Note: the PDK is modified. The flow below ran on IHP SG13G2 with a modified .lib file, in which the cells' delays, pin capacitances and power were randomly rescaled. The results are therefore not those of the original IHP SG13G2. The other PDK files (.lef, .gds, wire RC) are unchanged.

`src/rtl/camera_pattern_generator.sv`:
```
// Synthetic Bayer-raw frame source on the Camera_PIXCLK domain, standing in for the
// sensor pins ahead of the camera data controller.
module camera_pattern_generator #(
  parameter int H_ACTIVE = 1280,
  parameter int H_BLANK  = 64,
  parameter int V_ACTIVE = 960,
  parameter int FV_LEAD  = 8,
  parameter int FV_TRAIL = 8,
  parameter int V_BLANK  = 4096
) (
  input  logic        Camera_PIXCLK,
  input  logic        Resetn,
  input  logic        Enable,
  input  logic [1:0]  iPattern_Sel,
  input  logic [9:0]  iConst_Value,
  output logic [9:0]  oCamera_Data,
  output logic        oFrame_Valid,
  output logic        oLine_Valid,
  output logic [31:0] oFrame_Count
);

  localparam int M_A     = (H_ACTIVE > H_BLANK)  ? H_ACTIVE : H_BLANK;
  localparam int M_B     = (FV_LEAD  > FV_TRAIL) ? FV_LEAD  : FV_TRAIL;
  localparam int M_C     = (M_A > M_B) ? M_A : M_B;
  localparam int CNT_MAX = (M_C > V_BLANK) ? M_C : V_BLANK;
  localparam int CW      = $clog2(CNT_MAX + 1);
  localparam int BAR_W   = H_ACTIVE / 8;

  typedef enum logic [2:0] {
    S_IDLE, S_VBLANK, S_FV_LEAD, S_ACTIVE, S_HBLANK, S_FV_TRAIL
  } state_t;

  state_t      state, nxt_state;
  logic [CW-1:0] cnt, nxt_cnt;
  logic [11:0] x, y, nxt_x, nxt_y;
  logic [1:0]  pat, nxt_pat;
  logic        frame_start;
  logic [2:0]  bar;
  logic        comp_on;
  logic [9:0]  pix_nxt;

  always_comb begin
    nxt_state   = state;
    nxt_cnt     = cnt - 1'b1;
    nxt_x       = x;
    nxt_y       = y;
    nxt_pat     = pat;
    frame_start = 1'b0;
    if (!Enable) begin
      nxt_state = S_IDLE;
      nxt_cnt   = '0;
    end else begin
      unique case (state)
        S_IDLE: begin
          nxt_state = S_VBLANK;
          nxt_cnt   = CW'(V_BLANK - 1);
        end
        S_VBLANK: if (cnt == '0) begin
          nxt_state   = S_FV_LEAD;
          nxt_cnt     = CW'(FV_LEAD - 1);
          nxt_x       = '0;
          nxt_y       = '0;
          nxt_pat     = iPattern_Sel;
          frame_start = 1'b1;
        end
        S_FV_LEAD: if (cnt == '0) begin
          nxt_state = S_ACTIVE;
          nxt_cnt   = CW'(H_ACTIVE - 1);
        end
        S_ACTIVE: begin
          if (cnt == '0) begin
            if (y == 12'(V_ACTIVE - 1)) begin
              nxt_state = S_FV_TRAIL;
              nxt_cnt   = CW'(FV_TRAIL - 1);
            end else begin
              nxt_state = S_HBLANK;
              nxt_cnt   = CW'(H_BLANK - 1);
              nxt_y     = y + 12'd1;
              nxt_x     = '0;
            end
          end else begin
            nxt_x = x + 12'd1;
          end
        end
        S_HBLANK: if (cnt == '0) begin
          nxt_state = S_ACTIVE;
          nxt_cnt   = CW'(H_ACTIVE - 1);
        end
        S_FV_TRAIL: if (cnt == '0) begin
          nxt_state = S_VBLANK;
          nxt_cnt   = CW'(V_BLANK - 1);
        end
        default: begin
          nxt_state = S_IDLE;
          nxt_cnt   = '0;
        end
      endcase
    end
  end

  // Pixel is computed for the coordinates the next cycle will present, so data
  // lines up with the registered LV.
  always_comb begin
    bar     = 3'(nxt_x / 12'(BAR_W));
    comp_on = 1'b0;
    pix_nxt = '0;
    unique case ({nxt_y[0], nxt_x[0]})
      2'b01:   comp_on = bar[2];
      2'b10:   comp_on = bar[0];
      default: comp_on = bar[1];
    endcase
    unique case (nxt_pat)
      2'd0:    pix_nxt = comp_on ? 10'h3FF : 10'h000;
      2'd1:    pix_nxt = nxt_x[9:0];
      2'd2:    pix_nxt = (nxt_x[3] ^ nxt_y[3]) ? 10'h3FF : 10'h000;
      default: pix_nxt = iConst_Value;
    endcase
  end

  always_ff @(posedge Camera_PIXCLK or negedge Resetn) begin
    if (!Resetn) begin
      state        <= S_IDLE;
      cnt          <= '0;
      x            <= '0;
      y            <= '0;
      pat          <= '0;
      oCamera_Data <= '0;
      oFrame_Valid <= 1'b0;
      oLine_Valid  <= 1'b0;
      oFrame_Count <= '0;
    end else begin
      state        <= nxt_state;
      cnt          <= nxt_cnt;
      x            <= nxt_x;
      y            <= nxt_y;
      pat          <= nxt_pat;
      oFrame_Valid <= (nxt_state != S_IDLE) && (nxt_state != S_VBLANK);
      oLine_Valid  <= (nxt_state == S_ACTIVE);
      oCamera_Data <= (nxt_state == S_ACTIVE) ? pix_nxt : 10'h000;
      if (!Enable)
        oFrame_Count <= '0;
      else if (frame_start)
        oFrame_Count <= oFrame_Count + 32'd1;
    end
  end

endmodule
```
`config.mk`:
```
export PLATFORM = ihp-sg13g2
export DESIGN_NAME = camera_pattern_generator
export DESIGN_NICKNAME = d
export VERILOG_FILES = /design/src/rtl/camera_pattern_generator.sv
export SDC_FILE = /design/constraint.sdc
export NUM_CORES = 1
export LEC_CHECK = 0
export BUFFER_PORTS_ARGS = -buffer_cell sg13g2_buf_2
export CAP_MARGIN = 5
export CELL_PAD_IN_SITES_DETAIL_PLACEMENT = 1
export CELL_PAD_IN_SITES_GLOBAL_PLACEMENT = 1
export CORE_MARGIN = 35
export CORE_UTILIZATION = 45
export CTS_BUF_LIST = sg13g2_buf_16
export CTS_CLUSTER_DIAMETER = 80
export DETAILED_ROUTE_END_ITERATION = 7
export HOLD_SLACK_MARGIN = 0.15
export LIB_FILES = /design/modified/sg13g2_stdcell_typ_1p20V_25C.lib
export PLACE_DENSITY_LB_ADDON = 0.2
export SLEW_MARGIN = 10
export SYNTH_ARGS = -nofsm -noshare
export SYNTH_HDL_FRONTEND = slang
export SYNTH_SLANG_ARGS = --single-unit
```
`constraint.sdc`:
```
create_clock -name Camera_PIXCLK -period 2.75 [get_ports Camera_PIXCLK]
set_clock_uncertainty 0.05 [all_clocks]
set_input_delay 0.1375 -clock Camera_PIXCLK [delete_from_list [all_inputs] [get_ports Camera_PIXCLK]]
set_output_delay 0.1375 -clock Camera_PIXCLK [all_outputs]
set_load 0.02 [all_outputs]
```
`ihp-sg13g2_excerpts/config.mk`:
```
# Some lines of ihp-sg13g2/config.mk
# The design's config.mk overrides what is set with ?=.
export DONT_USE_CELLS += \
sg13g2_lgcp_1 \
sg13g2_sighold \
sg13g2_slgcp_1 \
sg13g2_dfrbp_2
export IO_PLACER_V ?= Metal2
export IO_PLACER_H ?= Metal3
export CORE_MARGIN ?= 17.5
export PLACE_DENSITY ?= 0.65
export MIN_ROUTING_LAYER    ?= Metal2
export MAX_ROUTING_LAYER    ?= Metal5
```
`ihp-sg13g2_excerpts/tech.lef`:
```
# Some lines of ihp-sg13g2/lef/sg13g2_tech.lef
LAYER Metal1
  TYPE ROUTING ;
  DIRECTION HORIZONTAL ;
  PITCH 0.42 ;
  WIDTH 0.16 ;
END Metal1
LAYER Metal2
  TYPE ROUTING ;
  DIRECTION VERTICAL ;
  PITCH 0.48 ;
  WIDTH 0.20 ;
END Metal2
LAYER Metal3
  TYPE ROUTING ;
  DIRECTION HORIZONTAL ;
  PITCH 0.42 ;
  WIDTH 0.20 ;
END Metal3
LAYER Metal4
  TYPE ROUTING ;
  DIRECTION VERTICAL ;
  PITCH 0.48 ;
  WIDTH 0.20 ;
END Metal4
LAYER Metal5
  TYPE ROUTING ;
  DIRECTION HORIZONTAL ;
  PITCH 0.42 ;
  WIDTH 0.20 ;
END Metal5
# Some lines of ihp-sg13g2/lef/sg13g2_stdcell.lef
SITE CoreSite
  CLASS CORE ;
  SIZE 0.48 BY 3.78 ;
END CoreSite
```
`ihp-sg13g2_excerpts/setRC.tcl`:
```
# Some lines of ihp-sg13g2/setRC.tcl
# Resistance in kohm and capacitance in pF, per um of wire. Final timing uses extracted values instead.
set_layer_rc -layer Metal2 -resistance 2.53519E-03 -capacitance 1.69121E-04
set_layer_rc -layer Metal3 -resistance 1.54329E-03 -capacitance 1.82832E-04
set_layer_rc -layer Metal4 -resistance 6.31424E-04 -capacitance 1.66454E-04
set_layer_rc -layer Metal5 -resistance 6.84051E-04 -capacitance 8.57431E-05
set_wire_rc -signal -resistance 2.07259E-03 -capacitance 1.73072E-04
set_wire_rc -clock -resistance 2.48603E-03 -capacitance 1.44812E-04
```
`ihp-sg13g2_excerpts/modified/cells.lib`:
```
/* modified .lib: these are not the original PDK's values */
/* An excerpt, not the whole library; the values are the modified ones that the flow read. It holds,
   for a selection of cell families, the type with the most instances after synthesis (run 1). Some
   cells of the worst setup path after layout (run 1) are included. Some of that path's arcs have
   their delay table, with only the index points near the path's slews and loads. Of an arc's
   conditions, only those that set its delay on the path are kept. The other tables are samples, cut
   to their first index points. Everything else is left out. */
/* /design/modified/sg13g2_stdcell_typ_1p20V_25C.lib (modified) */
library (sg13g2_stdcell_typ_1p20V_25C) {
  delay_model : table_lookup;
  capacitive_load_unit (1,pf);
  leakage_power_unit : "1pW";
  time_unit : "1ns";
  voltage_unit : "1V";
  input_threshold_pct_fall : 50;
  input_threshold_pct_rise : 50;
  nom_voltage : 1.2;
  output_threshold_pct_fall : 50;
  output_threshold_pct_rise : 50;
  slew_lower_threshold_pct_fall : 20;
  slew_lower_threshold_pct_rise : 20;
  slew_upper_threshold_pct_fall : 80;
  slew_upper_threshold_pct_rise : 80;
  power_lut_template (POWER_7x7ds1) {
    variable_1 : input_transition_time;
    variable_2 : total_output_net_capacitance;
  }
  lu_table_template (TIMING_DELAY_7x7ds1) {
    variable_1 : input_net_transition;
    variable_2 : total_output_net_capacitance;
  }
  power_lut_template (passive_POWER_7x1ds1) {
    variable_1 : input_transition_time;
  }
  cell (sg13g2_a21oi_1) {
    area : 9.072;
    cell_leakage_power : 100.74;
    pin (Y) {
      direction : "output";
      function : "!((A1*A2)+B1)";
    }
    pin (A1) {
      direction : "input";
      capacitance : 0.00316462;
    }
    pin (A2) {
      direction : "input";
      capacitance : 0.00320196;
    }
    pin (B1) {
      direction : "input";
      capacitance : 0.0030222;
    }
  }
  cell (sg13g2_a221oi_1) {
    area : 14.5152;
    pin (Y) {
      direction : "output";
      function : "!((A1*A2)+(B1*B2)+C1)";
      timing () {
        related_pin : "A1";
        timing_sense : negative_unate;
        timing_type : combinational;
        when : "(A2 * B1 * !B2 * !C1)";
        cell_rise (TIMING_DELAY_7x7ds1) {
          index_1 ("0.0186, 0.0966");
          index_2 ("0.001, 0.0234, 0.039");
          values ( \
            "0.13242, 0.381114, 0.551702", \
            "0.16757, 0.418872, 0.589884" \
          );
        }
      }
    }
    pin (A1) {
      direction : "input";
      capacitance : 0.00311488;
    }
    pin (A2) {
      direction : "input";
      capacitance : 0.00315259;
    }
    pin (B1) {
      direction : "input";
      capacitance : 0.00307076;
    }
    pin (B2) {
      direction : "input";
      capacitance : 0.00317162;
    }
    pin (C1) {
      direction : "input";
      capacitance : 0.0029987;
    }
  }
  cell (sg13g2_and2_1) {
    area : 9.072;
    cell_leakage_power : 217.424;
    pin (X) {
      direction : "output";
      function : "(A*B)";
      timing () {
        related_pin : "A";
        timing_sense : positive_unate;
        timing_type : combinational;
        cell_rise (TIMING_DELAY_7x7ds1) {
          index_1 ("0.0186, 0.0966, 0.174");
          index_2 ("0.001, 0.0234");
          values ( \
            "0.0556899, 0.113469", \
            "0.0827292, 0.141326", \
            "0.100473, 0.159764" \
          );
        }
      }
    }
    pin (A) {
      direction : "input";
      capacitance : 0.00294937;
    }
    pin (B) {
      direction : "input";
      capacitance : 0.0029419;
    }
  }
  cell (sg13g2_buf_1) {
    area : 7.2576;
    cell_leakage_power : 186.436;
    pin (X) {
      direction : "output";
      function : "A";
    }
    pin (A) {
      direction : "input";
      capacitance : 0.00187861;
    }
  }
  cell (sg13g2_buf_2) {
    area : 9.072;
    pin (X) {
      direction : "output";
      function : "A";
      timing () {
        related_pin : "A";
        timing_sense : positive_unate;
        timing_type : combinational;
        cell_rise (TIMING_DELAY_7x7ds1) {
          index_1 ("0.0186, 0.0966, 0.174");
          index_2 ("0.001, 0.0468");
          values ( \
            "0.0515828, 0.116106", \
            "0.0860277, 0.151545", \
            "0.108314, 0.175195" \
          );
        }
      }
    }
    pin (A) {
      direction : "input";
      capacitance : 0.00217399;
    }
  }
  cell (sg13g2_dfrbpq_1) {
    area : 48.9888;
    cell_leakage_power : 730.038;
    pin (Q) {
      direction : "output";
      function : "IQ";
    }
    pin (CLK) {
      direction : "input";
      capacitance : 0.00288047;
      internal_power () {
        rise_power (passive_POWER_7x1ds1) {
          index_1 ("0.0186, 0.0966, 0.174");
          values ( \
            "0.0144713, 0.0139653, 0.0139998" \
          );
        }
      }
    }
    pin (D) {
      direction : "input";
      capacitance : 0.0014764;
    }
    pin (RESET_B) {
      direction : "input";
      capacitance : 0.00529013;
    }
    ff (IQ,IQN) {
      clear : "RESET_B'";
      clocked_on : "CLK";
      next_state : "D";
    }
  }
  cell (sg13g2_dfrbpq_2) {
    area : 50.8032;
    pin (Q) {
      direction : "output";
      function : "IQ";
      timing () {
        related_pin : "CLK";
        timing_sense : non_unate;
        timing_type : rising_edge;
        cell_fall (TIMING_DELAY_7x7ds1) {
          index_1 ("0.0186, 0.0966, 0.174");
          index_2 ("0.001, 0.0468");
          values ( \
            "0.14678, 0.201669", \
            "0.179848, 0.234673", \
            "0.202125, 0.256946" \
          );
        }
      }
    }
    pin (CLK) {
      direction : "input";
      capacitance : 0.00289022;
    }
    pin (D) {
      direction : "input";
      capacitance : 0.00148021;
    }
    pin (RESET_B) {
      direction : "input";
      capacitance : 0.00533595;
    }
    ff (IQ,IQN) {
      clear : "RESET_B'";
      clocked_on : "CLK";
      next_state : "D";
    }
  }
  cell (sg13g2_inv_1) {
    area : 5.4432;
    cell_leakage_power : 85.0543;
    pin (Y) {
      direction : "output";
      function : "!(A)";
      timing () {
        related_pin : "A";
        timing_sense : negative_unate;
        timing_type : combinational;
        cell_rise (TIMING_DELAY_7x7ds1) {
          index_1 ("0.0186, 0.0966, 0.174");
          index_2 ("0.001, 0.0234, 0.039");
          values ( \
            "0.0261172, 0.107819, 0.162734", \
            "0.0505884, 0.161771, 0.218874", \
            "0.0628133, 0.204508, 0.268271" \
          );
        }
      }
    }
    pin (A) {
      direction : "input";
      capacitance : 0.0025807;
    }
  }
  cell (sg13g2_mux2_1) {
    area : 18.144;
    cell_leakage_power : 362.118;
    pin (X) {
      direction : "output";
      function : "(!S*A0)+(S*A1)";
      timing () {
        related_pin : "A0";
        timing_sense : positive_unate;
        timing_type : combinational;
        cell_rise (TIMING_DELAY_7x7ds1) {
          index_1 ("0.0186, 0.0966, 0.174");
          index_2 ("0.001, 0.0234");
          values ( \
            "0.103424, 0.195873", \
            "0.149915, 0.242799", \
            "0.181552, 0.275605" \
          );
        }
      }
    }
    pin (A0) {
      direction : "input";
      capacitance : 0.00319763;
    }
    pin (A1) {
      direction : "input";
      capacitance : 0.0033173;
    }
    pin (S) {
      direction : "input";
      capacitance : 0.00580786;
    }
  }
  cell (sg13g2_nand2_1) {
    area : 7.2576;
    cell_leakage_power : 86.1203;
    pin (Y) {
      direction : "output";
      function : "!(A*B)";
    }
    pin (A) {
      direction : "input";
      capacitance : 0.00219331;
    }
    pin (B) {
      direction : "input";
      capacitance : 0.00226337;
    }
  }
  cell (sg13g2_nand4_1) {
    area : 10.8864;
    pin (Y) {
      direction : "output";
      function : "!(A*B*C*D)";
      timing () {
        related_pin : "B";
        timing_sense : negative_unate;
        timing_type : combinational;
        cell_fall (TIMING_DELAY_7x7ds1) {
          index_1 ("0.0186, 0.0966");
          index_2 ("0.001, 0.0234, 0.039");
          values ( \
            "0.0911657, 0.318973, 0.475561", \
            "0.124294, 0.359968, 0.517324" \
          );
        }
      }
    }
    pin (A) {
      direction : "input";
      capacitance : 0.00218198;
    }
    pin (B) {
      direction : "input";
      capacitance : 0.00228786;
    }
    pin (C) {
      direction : "input";
      capacitance : 0.00230209;
    }
    pin (D) {
      direction : "input";
      capacitance : 0.0022795;
    }
  }
  cell (sg13g2_nor2_1) {
    area : 7.2576;
    cell_leakage_power : 133.507;
    pin (Y) {
      direction : "output";
      function : "!(A+B)";
      internal_power () {
        related_pin : "B";
        rise_power (POWER_7x7ds1) {
          index_1 ("0.0186, 0.0966, 0.174");
          index_2 ("0.001, 0.0234");
          values ( \
            "0.00283408, 0.00336417", \
            "0.00272824, 0.0030428", \
            "0.00292375, 0.00301473" \
          );
        }
      }
    }
    pin (A) {
      direction : "input";
      capacitance : 0.0031319;
    }
    pin (B) {
      direction : "input";
      capacitance : 0.00300663;
    }
  }
  cell (sg13g2_nor2_2) {
    area : 10.8864;
    pin (Y) {
      direction : "output";
      function : "!(A+B)";
      timing () {
        related_pin : "B";
        timing_sense : negative_unate;
        timing_type : combinational;
        cell_rise (TIMING_DELAY_7x7ds1) {
          index_1 ("0.0966, 0.174");
          index_2 ("0.001, 0.0234");
          values ( \
            "0.0422996, 0.109258", \
            "0.0509597, 0.132523" \
          );
        }
      }
    }
    pin (A) {
      direction : "input";
      capacitance : 0.00597742;
    }
    pin (B) {
      direction : "input";
      capacitance : 0.00577245;
    }
  }
  cell (sg13g2_o21ai_1) {
    area : 9.072;
    cell_leakage_power : 120.308;
    pin (Y) {
      direction : "output";
      function : "!((A1+A2)*B1)";
      timing () {
        related_pin : "A2";
        timing_sense : negative_unate;
        timing_type : combinational;
        cell_rise (TIMING_DELAY_7x7ds1) {
          index_1 ("0.0186, 0.0966");
          index_2 ("0.001, 0.0234, 0.039");
          values ( \
            "0.0754441, 0.27911, 0.417619", \
            "0.113388, 0.32507, 0.464034" \
          );
        }
      }
      internal_power () {
        related_pin : "B1";
        rise_power (POWER_7x7ds1) {
          index_1 ("0.0186, 0.0966, 0.174");
          index_2 ("0.001, 0.0234, 0.039");
          values ( \
            "0.0019678, 0.00256453, 0.00255567", \
            "0.00178959, 0.00229028, 0.00233556", \
            "0.00196188, 0.0021222, 0.00228064" \
          );
        }
      }
    }
    pin (A1) {
      direction : "input";
      capacitance : 0.00374242;
    }
    pin (A2) {
      direction : "input";
      capacitance : 0.00370807;
    }
    pin (B1) {
      direction : "input";
      capacitance : 0.00356269;
    }
  }
  cell (sg13g2_or2_1) {
    area : 9.072;
    cell_leakage_power : 160.853;
    pin (X) {
      direction : "output";
      function : "(A+B)";
    }
    pin (A) {
      direction : "input";
      capacitance : 0.00271563;
    }
    pin (B) {
      direction : "input";
      capacitance : 0.00252683;
    }
  }
  cell (sg13g2_or3_1) {
    area : 12.7008;
    pin (X) {
      direction : "output";
      function : "(A+B+C)";
      timing () {
        related_pin : "B";
        timing_sense : positive_unate;
        timing_type : combinational;
        cell_fall (TIMING_DELAY_7x7ds1) {
          index_1 ("0.0186, 0.0966, 0.174");
          index_2 ("0.001, 0.0234");
          values ( \
            "0.155009, 0.245744", \
            "0.189089, 0.280148", \
            "0.214374, 0.307347" \
          );
        }
      }
    }
    pin (A) {
      direction : "input";
      capacitance : 0.00285365;
    }
    pin (B) {
      direction : "input";
      capacitance : 0.00278039;
    }
    pin (C) {
      direction : "input";
      capacitance : 0.00264339;
    }
  }
  cell (sg13g2_xnor2_1) {
    area : 14.5152;
    pin (Y) {
      direction : "output";
      function : "!(A^B)";
      timing () {
        related_pin : "B";
        timing_sense : non_unate;
        timing_type : combinational;
        cell_rise (TIMING_DELAY_7x7ds1) {
          index_1 ("0.0186, 0.0966, 0.174");
          index_2 ("0.001, 0.0234");
          values ( \
            "0.056568, 0.216252", \
            "0.0905269, 0.259468", \
            "0.111825, 0.300596" \
          );
        }
      }
    }
    pin (A) {
      direction : "input";
      capacitance : 0.00567801;
    }
    pin (B) {
      direction : "input";
      capacitance : 0.00513919;
    }
  }
  cell (sg13g2_xor2_1) {
    area : 14.5152;
    cell_leakage_power : 258.744;
    pin (X) {
      direction : "output";
      function : "(A^B)";
    }
    pin (A) {
      direction : "input";
      capacitance : 0.00580272;
    }
    pin (B) {
      direction : "input";
      capacitance : 0.00518697;
    }
  }
}
```
# results with the modified .lib
Word level (Yosys, flattened, before mapping):

Index checks and enable logic that the tools add are counted.

* register bits: 86
* input port bits: 15
* output and inout port bits: 44
* word-level logic and storage cells: 77

* add/subtract/negate cells: 4
* divide/modulo/power cells: 1
* equal/unequal tests: 16
* muxes and demuxes: 37
* bitwise operators: 1
* reduce and logical (&&, ||, !) cells: 8

Operators with widths (number)
* $mux W12: 7
* $mux W13: 5
* $pmux W13 S5: 1
* $mux W32: 2
* $pmux W12 S2: 2
* $add A32 B1 Y32 const B: 1
* $mux W10: 3
* $pmux W10 S3: 1
* $add A12 B1 Y12 const B: 2
* $mux W3: 5
* $pmux W3 S5: 1
* $logic_not A13 Y1: 1
* $sub A13 B1 Y13 const B: 1
* $div A12 B8 Y12 const B: 1
* $eq A12 B10 Y1 const B: 1
* $eq A3 B2 Y1 const B: 3
* $eq A3 B3 Y1 const B: 2
* $mux W2: 3
* $mux W6: 1
* $ne A2 B2 Y1 const B: 3
* $reduce_and A5 Y1: 1
* $eq A2 B1 Y1 const B: 2
* $eq A2 B2 Y1 const B: 2
* $mux W1: 4
* other kinds (12): 12

Longest topological paths before layout:

Gate-level depths: netlist (run 1).

* depth after elaboration: 10
* depth in mapped cells: 18
* depth with buffers taken out: 12

Least setup slack after synthesis (run 1):

No wires, ideal clock.

* path type: register to register
* from: register cnt[0]
* to: register oCamera_Data[8]
* setup time: 0.121 ns
* arrival: 2.293 ns
* required time: 2.579 ns
* setup slack: 0.286 ns
* stages on the path, launching flop included: 17
* buffers on the path: 5
* clock period less this slack: 2.464 ns
* cells stage by stage: dfrbpq_1 > buf_8 > or4_1 > buf_4 > or3_1 > buf_2 > nor2_2 > o21ai_1 > a221oi_1 > buf_2 > nand2_2 > a221oi_1 > nand3b_1 > a22oi_1 > o21ai_1 > buf_2 > nand4_1

* word-level cells in the longest chain between the ends: 9
* elaborated cells between the ends (all ways): 31
* classes of those cells: div: 1; eq/ne: 5; mux: 22; bitwise: 1; reduce/logical: 2

Ends and longest elaborated chain
* start: declaration: RTL line 34 `logic [CW-1:0] cnt, nxt_cnt;`
* start signal: assignment: RTL line 133 `cnt <= nxt_cnt;`
* $logic_not A13 Y1 (*)
* $mux W12, on equally long branches: RTL line 71, 58
* $pmux W12 S2: RTL line 53 `unique case (state)`
* $mux W12 or $mux W4 (tied branches): RTL line 49 `if (!Enable) begin`
* $div A12 B8 Y12, or another cell as far along: RTL line 104 `bar = 3'(nxt_x / 12'(BAR_W));`
* $pmux W1 S2: RTL line 107 `unique case ({nxt_y[0], nxt_x[0]})`
* $mux W10: RTL line 113 `2'd0: pix_nxt = comp_on ? 10'h3FF : 10'h000;`
* $pmux W10 S3: RTL line 112 `unique case (nxt_pat)`
* $mux W10 (*): RTL line 139 `oCamera_Data <= (nxt_state == S_ACTIVE) ? pix_nxt : 10'h000;`
* end signal: assignment: RTL line 139
* end: declaration: RTL line 16 `output logic [9:0] oCamera_Data,`

Every way passes the cells marked *; elsewhere a longest branch is shown, timed or not. The select of a mux whose other input is x is not followed.
A chain may end at the register's enable or synchronous reset.

Worst setup path after layout (run 1):

* from: register cnt[1]
* to: register oCamera_Data[1]

Same word-level chain as after synthesis.

Use of the excerpt's cells after synthesis (run 1):

Instances and area
* dfrbpq_1: number 86, area 4213.0 sq um
* nor2_1: number 80, area 580.6 sq um
* nand2_1: number 60, area 435.5 sq um
* o21ai_1: number 49, area 444.5 sq um
* a21oi_1: number 39, area 353.8 sq um
* buf_1: number 36, area 261.3 sq um
* inv_1: number 26, area 141.5 sq um
* nand4_1: number 24, area 261.3 sq um
* xor2_1: number 22, area 319.3 sq um
* xnor2_1: number 21, area 304.8 sq um
* and2_1: number 15, area 136.1 sq um
* mux2_1: number 12, area 217.7 sq um
* a221oi_1: number 10, area 145.2 sq um
* buf_2: number 9, area 81.6 sq um
* or2_1: number 5, area 45.4 sq um
* or3_1: number 4, area 50.8 sq um
* nor2_2: number 1, area 10.9 sq um
* other types (17): number 125, area 1342.0 sq um
* all cells: number 624, area 9345.3 sq um

Cell delays on the worst setup path of the routed design (run 1):

Extracted parasitics: loads include the wires, and delays are computed at the effective capacitance, not at the whole load.

* path type: register to register
* clock arrival at the launching flip-flop: 0.1772 ns

Arcs
* dfrbpq_2: pins CLK->Q, transitions rise->fall, wire delay to the input 0.0000 ns, input transition 0.0219 ns, fanout 3, output load 0.0137 pF, arc delay 0.1633 ns
* or4_1: pins B->X, transitions fall->fall, wire delay to the input 0.0002 ns, input transition 0.0301 ns, fanout 3, output load 0.0143 pF, arc delay 0.2866 ns
* or3_1: pins B->X, transitions fall->fall, wire delay to the input 0.0002 ns, input transition 0.0948 ns, fanout 3, output load 0.0195 pF, arc delay 0.2632 ns
* nor2_2: pins B->Y, transitions fall->rise, wire delay to the input 0.0004 ns, input transition 0.1040 ns, fanout 4, output load 0.0200 pF, arc delay 0.1011 ns
* o21ai_1: pins A2->Y, transitions rise->fall, wire delay to the input 0.0002 ns, input transition 0.0891 ns, fanout 1, output load 0.0055 pF, arc delay 0.1050 ns
* buf_2: pins A->X, transitions fall->fall, wire delay to the input 0.0001 ns, input transition 0.0746 ns, fanout 3, output load 0.0196 pF, arc delay 0.1032 ns
* a221oi_1: pins A1->Y, transitions fall->rise, wire delay to the input 0.0004 ns, input transition 0.0396 ns, fanout 1, output load 0.0044 pF, arc delay 0.1794 ns
* buf_2: pins A->X, transitions rise->rise, wire delay to the input 0.0000 ns, input transition 0.1572 ns, fanout 7, output load 0.0291 pF, arc delay 0.1440 ns
* buf_2: pins A->X, transitions rise->rise, wire delay to the input 0.0005 ns, input transition 0.0658 ns, fanout 8, output load 0.0433 pF, arc delay 0.1324 ns
* xnor2_1: pins B->Y, transitions rise->rise, wire delay to the input 0.0004 ns, input transition 0.0892 ns, fanout 2, output load 0.0150 pF, arc delay 0.1924 ns
* nor2_1: pins B->Y, transitions rise->fall, wire delay to the input 0.0004 ns, input transition 0.1841 ns, fanout 1, output load 0.0073 pF, arc delay 0.0690 ns
* o21ai_1: pins A2->Y, transitions fall->rise, wire delay to the input 0.0001 ns, input transition 0.0475 ns, fanout 1, output load 0.0064 pF, arc delay 0.1391 ns
* a22oi_1: pins A2->Y, transitions rise->fall, wire delay to the input 0.0001 ns, input transition 0.1277 ns, fanout 1, output load 0.0059 pF, arc delay 0.1369 ns
* o21ai_1: pins A2->Y, transitions fall->rise, wire delay to the input 0.0001 ns, input transition 0.0934 ns, fanout 2, output load 0.0073 pF, arc delay 0.1713 ns
* buf_2: pins A->X, transitions rise->rise, wire delay to the input 0.0001 ns, input transition 0.1447 ns, fanout 5, output load 0.0286 pF, arc delay 0.1398 ns
* nand4_1: pins B->Y, transitions rise->fall, wire delay to the input 0.0004 ns, input transition 0.0648 ns, fanout 1, output load 0.0113 pF, arc delay 0.2172 ns

* arrival: 2.7249 ns
* required time: 2.7182 ns
* setup slack: -0.0067 ns

# results with the modified .lib
==> results.yml, run 1 <==
critical_path:
  rr_endpoint: "oCamera_Data[1]$_DFF_PN0_"
  cpMostUsedCell: "buf_2"
  cp_slowest_stage_delay_ps: 290
  cp_max_fo: 8
  timing_worst_setup_path_type: "flip-flop to flip-flop"
  reg2regPathDepth: 15
  startpoint: "cnt[1]$_DFF_PN0_"
  timing.rr.start: "cnt[1]$_DFF_PN0_"
  start_kind: "flip-flop"
  endpoint_kind: "flip-flop"
  cp.arrival_ps: 2720
  cp_cell_sequence: "or4_1 > or3_1 > nor2_2 > o21ai_1 > buf_2 > a221oi_1 > buf_2 > buf_2 > xnor2_1 > nor2_1 > o21ai_1 > a22oi_1 > o21ai_1 > buf_2 > nand4_1"
  cp_slowest_cell: "or4_1"
  required_ps: 2720
  regToRegSetupSlack_ps: -7
synth:
  yosysUniqueCellTypes: 34
  ys_top_cells_by_count: "dfrbpq_1 (86), nor2_1 (80), nand2_1 (60)"
  syn_inst: 624
  syn_area_sq_um: 9350
  ys_warn_count: 1
  synth_area_leaders: "dfrbpq_1 (45%), nor2_1 (6.2%), o21ai_1 (4.8%)"
  syn_avg_cell_area_sq_um: 15.0
  synth-main-ff-cell: "dfrbpq_1"
  synth_most_common_cell: "dfrbpq_1"
  synth_seq_cells: 86
  seq_area_frac_synth_pct: 45.1
  synth_nets: 639
  synth_area_leader_cell: "dfrbpq_1"
  synth_top_area_share_pct: 45.1
placed_design:
  dp_hpwl_um: 17000
  place_congestion: 0.520
  io_buffers: 58
  dp_slack_ps: -107
timing:
  fin_ws_ps: -6.72
  slew_viol_final: 0
  drv_fanout: 1
  finalSetupViolCount: 1
  hold_viol_final: 0
  rsz0062_at_grt: "yes"
  max_freq_mhz: 363
  tightest_slew_ps: 363
  layout_min_cycle_time_ps: 2760
  relSlewSlack_pct: 85.5
  timing.final.crit_share_pct: 100
  finalSetupTns_ps: -6.72
floorplan:
  fp.dieH_um: 214
  core_sq_um: 20100
  taps: 0
  dieArea_sq_um: 45800
  ios: 59
  die_w_um: 214
  fp-row-count: 37
  start_util_pct: 46.4
global_routing:
  grt_start_max_net_pins: 17
  grt_pass1_vias: 5073
  antenna_found_initial: 0
  overflow: 0
  grt_pass1_wl_um: 34300
  grtUsageTotal_pct: 6.38
power_and_ir_drop:
  p_leak_nw: 591
  cellPowerDensity_nw_per_um2: 329
  total_power_w: 0.00378
  ir_drop_mv: 14.7
cells_and_area:
  diodes: 0
  nets: 804
  drive_gt1_share_pct: 16.7
  syn_to_final_growth_pct: 22.8
worst_hold_path:
  min_path_type: "input port to flip-flop"
  min_delay_path_depth: 2
  min_from: "iPattern_Sel[0]"
  min_to: "pat[0]$_DFF_PN0_"
routing:
  ant_nets: 0
  via_count: 5156
  drc: 0
  first_pass_iters: 5
  first_iter_violations: 272
  avgRoutedWirePerCell_um: 28.9
  routed_wl_um: 23000
  vias_per_cell: 6.47
clock_network:
  clk_latency_ps: 190
  htree_levels: 4
  cts.sinks: 86
  root_buffer: "buf_16"
  cts_tree: "done"
  cts.path.max_buffers: 2
  cts_buffers: 17
  clk_pin_slew_ps: 20
run_status:
  outcome: "finished with violations"
  violations: "max-fanout violations, negative setup slack"
run:
  maxCapViolations: 0
kinds of logic (layout without fill, tap and decap cells):
| kind of cell | count (synthesis) | after routing | share of synthesized area [%] |
|---|---|---|---|
| muxes | 12 | 12 | 2.33 |
| buffers and inverters | 74 | 247 | 5.67 |
| xor gates and xnor gates | 43 | 43 | 6.68 |
| and+or+nand+nor | 282 | 282 | 26.5 |
| AOI/OAI and AO/OA | 127 | 127 | 13.7 |
| DFF | 86 | 86 | 45.1 |
flip-flops by register name, summed over array words and instances (netlist names):
name,count
cnt,13
oFrame_Count,32
state,3
x,12
y,12
pat,2
oCamera_Data,10
oLine_Valid,1
oFrame_Valid,1
through the flow:
step / cell area (sq um) / hold WS, ps / instances / utilization (%)
finish: 11500 / 182 / 797 / 57.0
global route: 11500 / 150 / 797 / 57.0
CTS: 11100 / 166 / 763 / 55.2
detailed placement: 10100 / 215 / 719 / 50.2
global placement: 10100 / 203 / 719 / 50.2
floorplan: 9350 / 173 / 624 / -
worst max path at each step:
stage                                           end  slack [ps]  cells after the start
after floorplan           oCamera_Data[8]$_DFF_PN0_         290                     16
after global placement    oCamera_Data[2]$_DFF_PN0_         140                     15
after detailed placement  oCamera_Data[1]$_DFF_PN0_        -110                     14
after CTS                 oCamera_Data[1]$_DFF_PN0_           4                     14
after global routing      oCamera_Data[1]$_DFF_PN0_        -190                     15
final                     oCamera_Data[1]$_DFF_PN0_          -7                     15
timing repair:
action / CTS / global route
pin swaps: 11 / 27
gates resized for setup: 11 / 32
endpoints found under the setup margin: 10 / 12
hold buffers: 2 / 0
hold endpoints to repair: 5 / 0
setup buffers: 15 / 34
worst max-delay path: cells and delay by family (launching register included):
family                 cells  cell delay, ps
AO/OA/AOI/OAI              5             740
buffers and inverters      4             510
flip-flops                 1             160
XOR/XNOR                   1             190
AND/OR/NAND/NOR            5             940
power breakdown:
group	internal (W)	total (W)	switching [W]
clock network	0.000930	0.00131	0.000379
registers	0.00227	0.00229	0.0000207
logic	0.0000750	0.000178	0.000103
total	0.00327	0.00378	0.000502
routing by layer:
layer / vias up / global-route usage [%] / share of wire, % / wire, um
Metal1: 2564 / - / - / -
Metal2: 2439 / 17.1 / 56 / 12900
Metal3: 149 / 9.14 / 40 / 9090
Metal4: 4 / 0.124 / 4.3 / 988
Metal5: - / 0 / 0.070 / 16
layout by cell type, fill, tap and decap left out, drive strengths merged, types with 15 or more instances in the layout:
| cell type | instances |
|---|---|
| a22oi | 17 |
| nor3 | 20 |
| nand2 | 61 |
| and2 | 15 |
| nand4 | 24 |
| a21oi | 39 |
| nor2 | 81 |
| xor2 | 22 |
| xnor2 | 21 |
| dfrbpq | 86 |
| buf | 208 |
| nand3 | 25 |
| o21ai | 49 |
| inv | 37 |
area by class of cell:
cell class	instances	area, sq um
fillers	1401	8670
clock buffers	17	771
repair buffers	193	1580
multi-input cells	464	4700
inverters	27	152
clock inverters	10	54.4
flip-flops and latches	86	4220
No activity file was read; power rests on OpenSTA's default activity.
==> inputs of run 2 (changes only) <==
- ABC_AREA: default -> 1
- CORE_ASPECT_RATIO: default -> 1.4
# results with the modified .lib
==> results.yml, run 2 <==
global_routing:
  overflow: 0
  grt_pass1_wl_um: 50600
  grt_pass1_vias: 6440
  grt_start_max_net_pins: 17
  antenna_found_initial: 0
  grtUsageTotal_pct: 10.1
cells_and_area:
  top_regs: "oFrame_Count x32, cnt x13"
  drive_gt1_share_pct: 26.5
  syn_to_final_growth_pct: 44.8
  diodes: 0
  top_register: "oFrame_Count"
  final_common_cell: "buf_1"
  largest_reg_flops: 32
  design_area_sq_um: 13000
  mostFrequentLayoutCells: "buf_1 (252), inv_1 (134), buf_2 (102)"
  nets: 1032
timing:
  fin_ws_ps: -1340
  drv_fanout: 1
  rsz0062_at_grt: "yes"
  finalSetupTns_ps: -14760
  tightest_slew_ps: 316
  layout_min_cycle_time_ps: 4090
  relSlewSlack_pct: 87.4
  hold_viol_final: 0
  timing.final.crit_share_pct: 149
  finalSetupViolCount: 26
  slew_viol_final: 0
  max_freq_mhz: 244
critical_path:
  path_buf_inv: 49
  cp_max_fo: 2
  cp_slowest_stage_delay_ps: 170
  cpMostUsedCell: "buf_1"
  cpLargestDelayFamily: "buffers and inverters"
  cp_slowest_cell: "dfrbpq_2"
  start_kind: "flip-flop"
  regToRegSetupSlack_ps: -1340
  cp.arrival_ps: 4130
  required_ps: 2780
  endpoint_kind: "flip-flop"
  timing.rr.start: "oFrame_Count[1]$_DFFE_PN0P_"
  timing_worst_setup_path_type: "flip-flop to flip-flop"
  rr_endpoint: "oFrame_Count[2]$_DFFE_PN0P_"
  reg2regPathDepth: 53
clock_network:
  htree_levels: 4
  root_buffer: "buf_16"
  cts_buffers: 17
  cts_tree: "done"
  cts.sinks: 86
  clk_latency_ps: 190
  clk_pin_slew_ps: 30
  cts.path.max_buffers: 2
routing:
  via_count: 6648
  ant_nets: 0
  wl_metal3_um: 11800
  first_pass_iters: 5
  avgRoutedWirePerCell_um: 35.1
  first_iter_violations: 521
  wl_metal2_um: 18900
  vias_per_cell: 6.45
  route.metal4.wl_um: 5390
  drc: 0
  routed_wl_um: 36100
floorplan:
  dieArea_sq_um: 44900
  core_sq_um: 19300
  fp.dieH_um: 237
  ios: 59
  fp-row-count: 43
  die_w_um: 189
  taps: 0
  start_util_pct: 46.5
synth:
  synth_seq_cells: 86
  synth-main-ff-cell: "dfrbpq_1"
  synth_area_leader_cell: "dfrbpq_1"
  synth_area_leaders: "dfrbpq_1 (47%), inv_1 (8.3%), nor2_1 (8.1%)"
  synth_top_area_share_pct: 46.9
  seq_area_frac_synth_pct: 46.9
  syn_avg_cell_area_sq_um: 13.8
  syn_area_sq_um: 8990
  yosysUniqueCellTypes: 32
  syn_inst: 653
  synth_most_common_cell: "inv_1"
  ys_warn_count: 1
  ys_top_cells_by_count: "inv_1 (137), nor2_1 (100), dfrbpq_1 (86)"
  synth_nets: 668
placed_design:
  dp_slack_ps: -223
  io_buffers: 58
  dp_hpwl_um: 17300
  postPlaceCellArea_sq_um: 10300
  place_congestion: 0.527
power_and_ir_drop:
  p_leak_nw: 440
  ir_drop_mv: 9.19
  cellPowerDensity_nw_per_um2: 347
worst_hold_path:
  min_path_type: "input port to flip-flop"
  min_from: "Enable"
  min_delay_path_depth: 3
  min_to: "x[2]$_DFF_PN0_"
run_status:
  violations: "max-fanout violations, negative setup slack"
  outcome: "finished with violations"
run:
  maxCapViolations: 0
## run 2: changes by cell type after synthesis, moves of 20 or more
cell | before | now
inv_1 | 26 | 137
nor2b_1 | 7 | 52
nand3_1 | 25 | 5
xor2_1 | 22 | 1
nor2_1 | 80 | 100
nand4_1 | 24 | 3
nand2_1 | 60 | 26
o21ai_1 | 49 | 24
buf_1 | 36 | 11
## run 2: worst max-delay path by stage
stage	cells past startpoint	endpoint	slack, ps	startpoint
floorplan	41	oFrame_Count[30]$_DFFE_PN0P_	-230	oFrame_Count[0]$_DFFE_PN0P_
global placement	41	oFrame_Count[30]$_DFFE_PN0P_	2	oFrame_Count[1]$_DFFE_PN0P_
detailed placement	38	oCamera_Data[7]$_DFF_PN0_	-220	y[0]$_DFF_PN0_
CTS	41	oFrame_Count[30]$_DFFE_PN0P_	-290	oFrame_Count[1]$_DFFE_PN0P_
global route	53	oFrame_Count[2]$_DFFE_PN0P_	-1540	oFrame_Count[0]$_DFFE_PN0P_
finish	53	oFrame_Count[2]$_DFFE_PN0P_	-1340	oFrame_Count[1]$_DFFE_PN0P_
## run 2: worst reg2reg max path: cells and delay by family (launching register included)
| kind | cells | stage delay (ps) |
|---|---|---|
| buffers and inverters | 49 | 3420 |
| AND/OR/NAND/NOR | 3 | 250 |
| flip-flops | 1 | 170 |
| AO/OA/AOI/OAI | 1 | 110 |
## run 2: logic make-up (layout without fill, tap and decap cells)
group | after synthesis | count (layout) | share of synthesized area [%]
AOI/OAI and AO/OA | 113 | 113 | 12.8
xor gates and xnor gates | 16 | 16 | 2.58
buffers and inverters | 162 | 539 | 10.8
DFF | 86 | 86 | 46.9
and+or+nand+nor | 276 | 276 | 26.9
## run 2: per-stage QoR
step / hold slack [ps] / total power, W / utilization (%) / instances
2_1_floorplan: 173 / 0.00271 / - / 653
6_report: 182 / 0.00452 / 67.3 / 1030
3_5_place_dp: 230 / 0.00289 / 53.0 / 816
3_3_place_gp: 211 / 0.00286 / 53.0 / 816
4_1_cts: 171 / 0.00434 / 66.3 / 1046
5_1_grt: 128 / 0.00463 / 67.3 / 1030
## run 2: timing repair
action                     CTS  global route
gates cloned                 0             0
gates resized for setup     66            84
pin swaps                   18            34
setup endpoints to repair   18            40
hold buffers                 0             0
setup buffers              199            21
## run 2: power breakdown
group          internal (W)  total, W  switching [W]
logic              0.000354  0.000761       0.000406
registers           0.00233   0.00237      0.0000366
clock network      0.000936   0.00140       0.000459
total               0.00362   0.00452       0.000902
## run 2: final cells by class
class                   instances  area, sq um
clock buffers                  17          771
clock inverters                15         81.6
fillers                      1396         6330
inverters                     149          898
multi-input cells             405         4190
flip-flops and latches         86         4220
repair buffers                358         2850
## run 2: per-layer routing
layer	track usage (%)	share of wire, %	up-vias
Metal1	-	-	2882
Metal2	28.4	52	3251
Metal3	11.2	33	509
Metal4	3.36	15	6
Metal5	0	0.066	-
==> inputs of run 3 (changes only) <==
- ABC_AREA: 1 -> default
- TNS_END_PERCENT: default -> 30
# results with the modified .lib
==> results.yml, run 3 (synthesized netlist as in run 1, its figures left out) <==
run_status:
  outcome: "finished with violations"
  violations: "max-fanout violations"
floorplan:
  taps: 0
  dieArea_sq_um: 46100
  ios: 59
  fp.dieH_um: 241
  die_w_um: 192
  start_util_pct: 46.3
  core_sq_um: 20200
  fp-row-count: 44
global_routing:
  grt_pass1_wl_um: 34800
  grt_pass1_vias: 4957
  grt_start_max_net_pins: 17
  antenna_found_initial: 0
  grtUsageTotal_pct: 6.54
  overflow: 0
timing:
  max_freq_mhz: 384
  layout_min_cycle_time_ps: 2600
  timing.final.crit_share_pct: 94.7
  finalSetupViolCount: 0
  drv_fanout: 1
  fin_ws_ps: 146
  tightest_slew_ps: 378
  hold_viol_final: 0
  slew_viol_final: 0
  relSlewSlack_pct: 84.9
  finalSetupTns_ps: 0
critical_path:
  required_ps: 2750
  timing_worst_setup_path_type: "flip-flop to flip-flop"
  rr_endpoint: "oCamera_Data[6]$_DFF_PN0_"
  cp_cell_sequence: "or4_1 > or3_1 > nor2_2 > buf_1 > buf_1 > a221oi_1 > o21ai_1 > o21ai_1 > a22oi_1 > buf_2 > xor2_1 > a21oi_2 > nand4_1 > buf_1 > buf_2 > nand4_1"
  cp_slowest_stage_delay_ps: 260
  cp_slowest_cell: "or4_1"
  regToRegSetupSlack_ps: 150
  reg2regPathDepth: 16
  start_kind: "flip-flop"
  cp_max_fo: 8
  cp.arrival_ps: 2610
  timing.rr.start: "cnt[7]$_DFF_PN0_"
  cpMostUsedCell: "buf_1"
  endpoint_kind: "flip-flop"
clock_network:
  htree_levels: 4
  cts_tree: "done"
  cts.path.max_buffers: 2
  clk_latency_ps: 180
  cts.sinks: 86
  root_buffer: "buf_16"
  cts_buffers: 17
  clk_pin_slew_ps: 20
placed_design:
  io_buffers: 58
  dp_slack_ps: -111
  place_congestion: 0.531
  placedCellCount: 731
  dp_hpwl_um: 17900
cells_and_area:
  nets: 785
  top_regs: "oFrame_Count x32, cnt x13"
  layout.cells.non_filler: 778
  diodes: 0
  mostFrequentLayoutCells: "buf_1 (96), dfrbpq_1 (83), nor2_1 (80)"
  final_common_cell: "buf_1"
  fin_util_pct: 56.1
  largest_reg_flops: 32
  syn_to_final_growth_pct: 21.1
  top_register: "oFrame_Count"
  drive_gt1_share_pct: 14.7
routing:
  drc: 0
  first_pass_iters: 4
  first_iter_violations: 308
  via_count: 5134
  avgRoutedWirePerCell_um: 29.5
  vias_per_cell: 6.60
  routed_wl_um: 23000
  ant_nets: 0
power_and_ir_drop:
  p_int_w: 0.00327
  switching_share_pct: 13.4
  ir_drop_mv: 5.24
  cellPowerDensity_nw_per_um2: 334
  p_switching_w: 0.000508
  pwr-share-seq_pct: 60.6
  clkPwrFrac_pct: 34.9
  p_leak_nw: 604
  p_comb_share_pct: 4.6
worst_hold_path:
  min_to: "pat[0]$_DFF_PN0_"
  min_path_type: "input port to flip-flop"
  min_from: "iPattern_Sel[0]"
  min_delay_path_depth: 2
run:
  maxCapViolations: 0
run 3: changes by cell type in the layout (fill, tap and decap cells not counted), moves of 25 or more:
cell     change
nor2_2      -25
nor2b_1     -26
buf_1      -156
buf_2       -28
inv_1      -100
nand2_1     +41
nand2_2     -25
o21ai_1     +25
run 3: how the worst max path moves through the flow:
stage                startpoint                           end  cells after the start
3_5_place_dp   cnt[0]$_DFF_PN0_     oCamera_Data[6]$_DFF_PN0_                     16
6_report       cnt[7]$_DFF_PN0_     oCamera_Data[6]$_DFF_PN0_                     16
5_1_grt        cnt[1]$_DFF_PN0_     oCamera_Data[5]$_DFF_PN0_                     14
4_1_cts        cnt[0]$_DFF_PN0_  oFrame_Count[31]$_DFFE_PN0P_                     15
3_3_place_gp   cnt[0]$_DFF_PN0_     oCamera_Data[8]$_DFF_PN0_                     16
2_1_floorplan  cnt[0]$_DFF_PN0_     oCamera_Data[8]$_DFF_PN0_                     16
run 3: layout make-up:
| type | instances | area (sq um) |
|---|---|---|
| fill | 1410 | 8880 |
| multi-input combinational | 464 | 4670 |
| sequential | 86 | 4220 |
| timing repair buffer | 174 | 1460 |
| clock buffer | 17 | 771 |
| inverter | 27 | 156 |
| clock inverter | 10 | 54.4 |
run 3: what timing repair did:
action                     in CTS  in global routing
setup endpoints to repair       9                 14
setup buffers                   0                 19
pin swaps                       0                 26
hold endpoints to repair        3                  0
hold buffers                    1                  0
cloned                          0                  0
gates resized for setup         3                 28
run 3: critical path, delay by kind of cell, from the launching register on:
family          cells  cell delay, ps
flops               1             160
xor+xnor            1             150
buf+inv             5             600
compound gates      5             710
simple gates        5             810
run 3: stage by stage:
step	cell area (sq um)	hold WS, ps	total power [W]
6_report	11300	188	0.00378
5_1_grt	11300	170	0.00387
2_1_floorplan	9350	173	0.00241
3_5_place_dp	10200	214	0.00247
4_1_cts	11100	159	0.00380
3_3_place_gp	10200	209	0.00246
run 3: metal layers:
layer / routed length [um] / track usage [%] / up-vias
Metal1: - / - / 2540
Metal2: 13000 / 17.8 / 2435
Metal3: 8700 / 8.68 / 159
Metal4: 1280 / 0.667 / 0
Metal5: 0 / 0 / -
run 3: power by group through the flow:
stage	registers [W]	logic, W	clock network [W]
final	0.00229	0.000172	0.00132
after CTS	0.00229	0.000170	0.00134
after floorplan	0.00230	0.000109	0
after global routing	0.00229	0.000191	0.00138
after global placement	0.00230	0.000163	0
after detailed placement	0.00230	0.000168	0
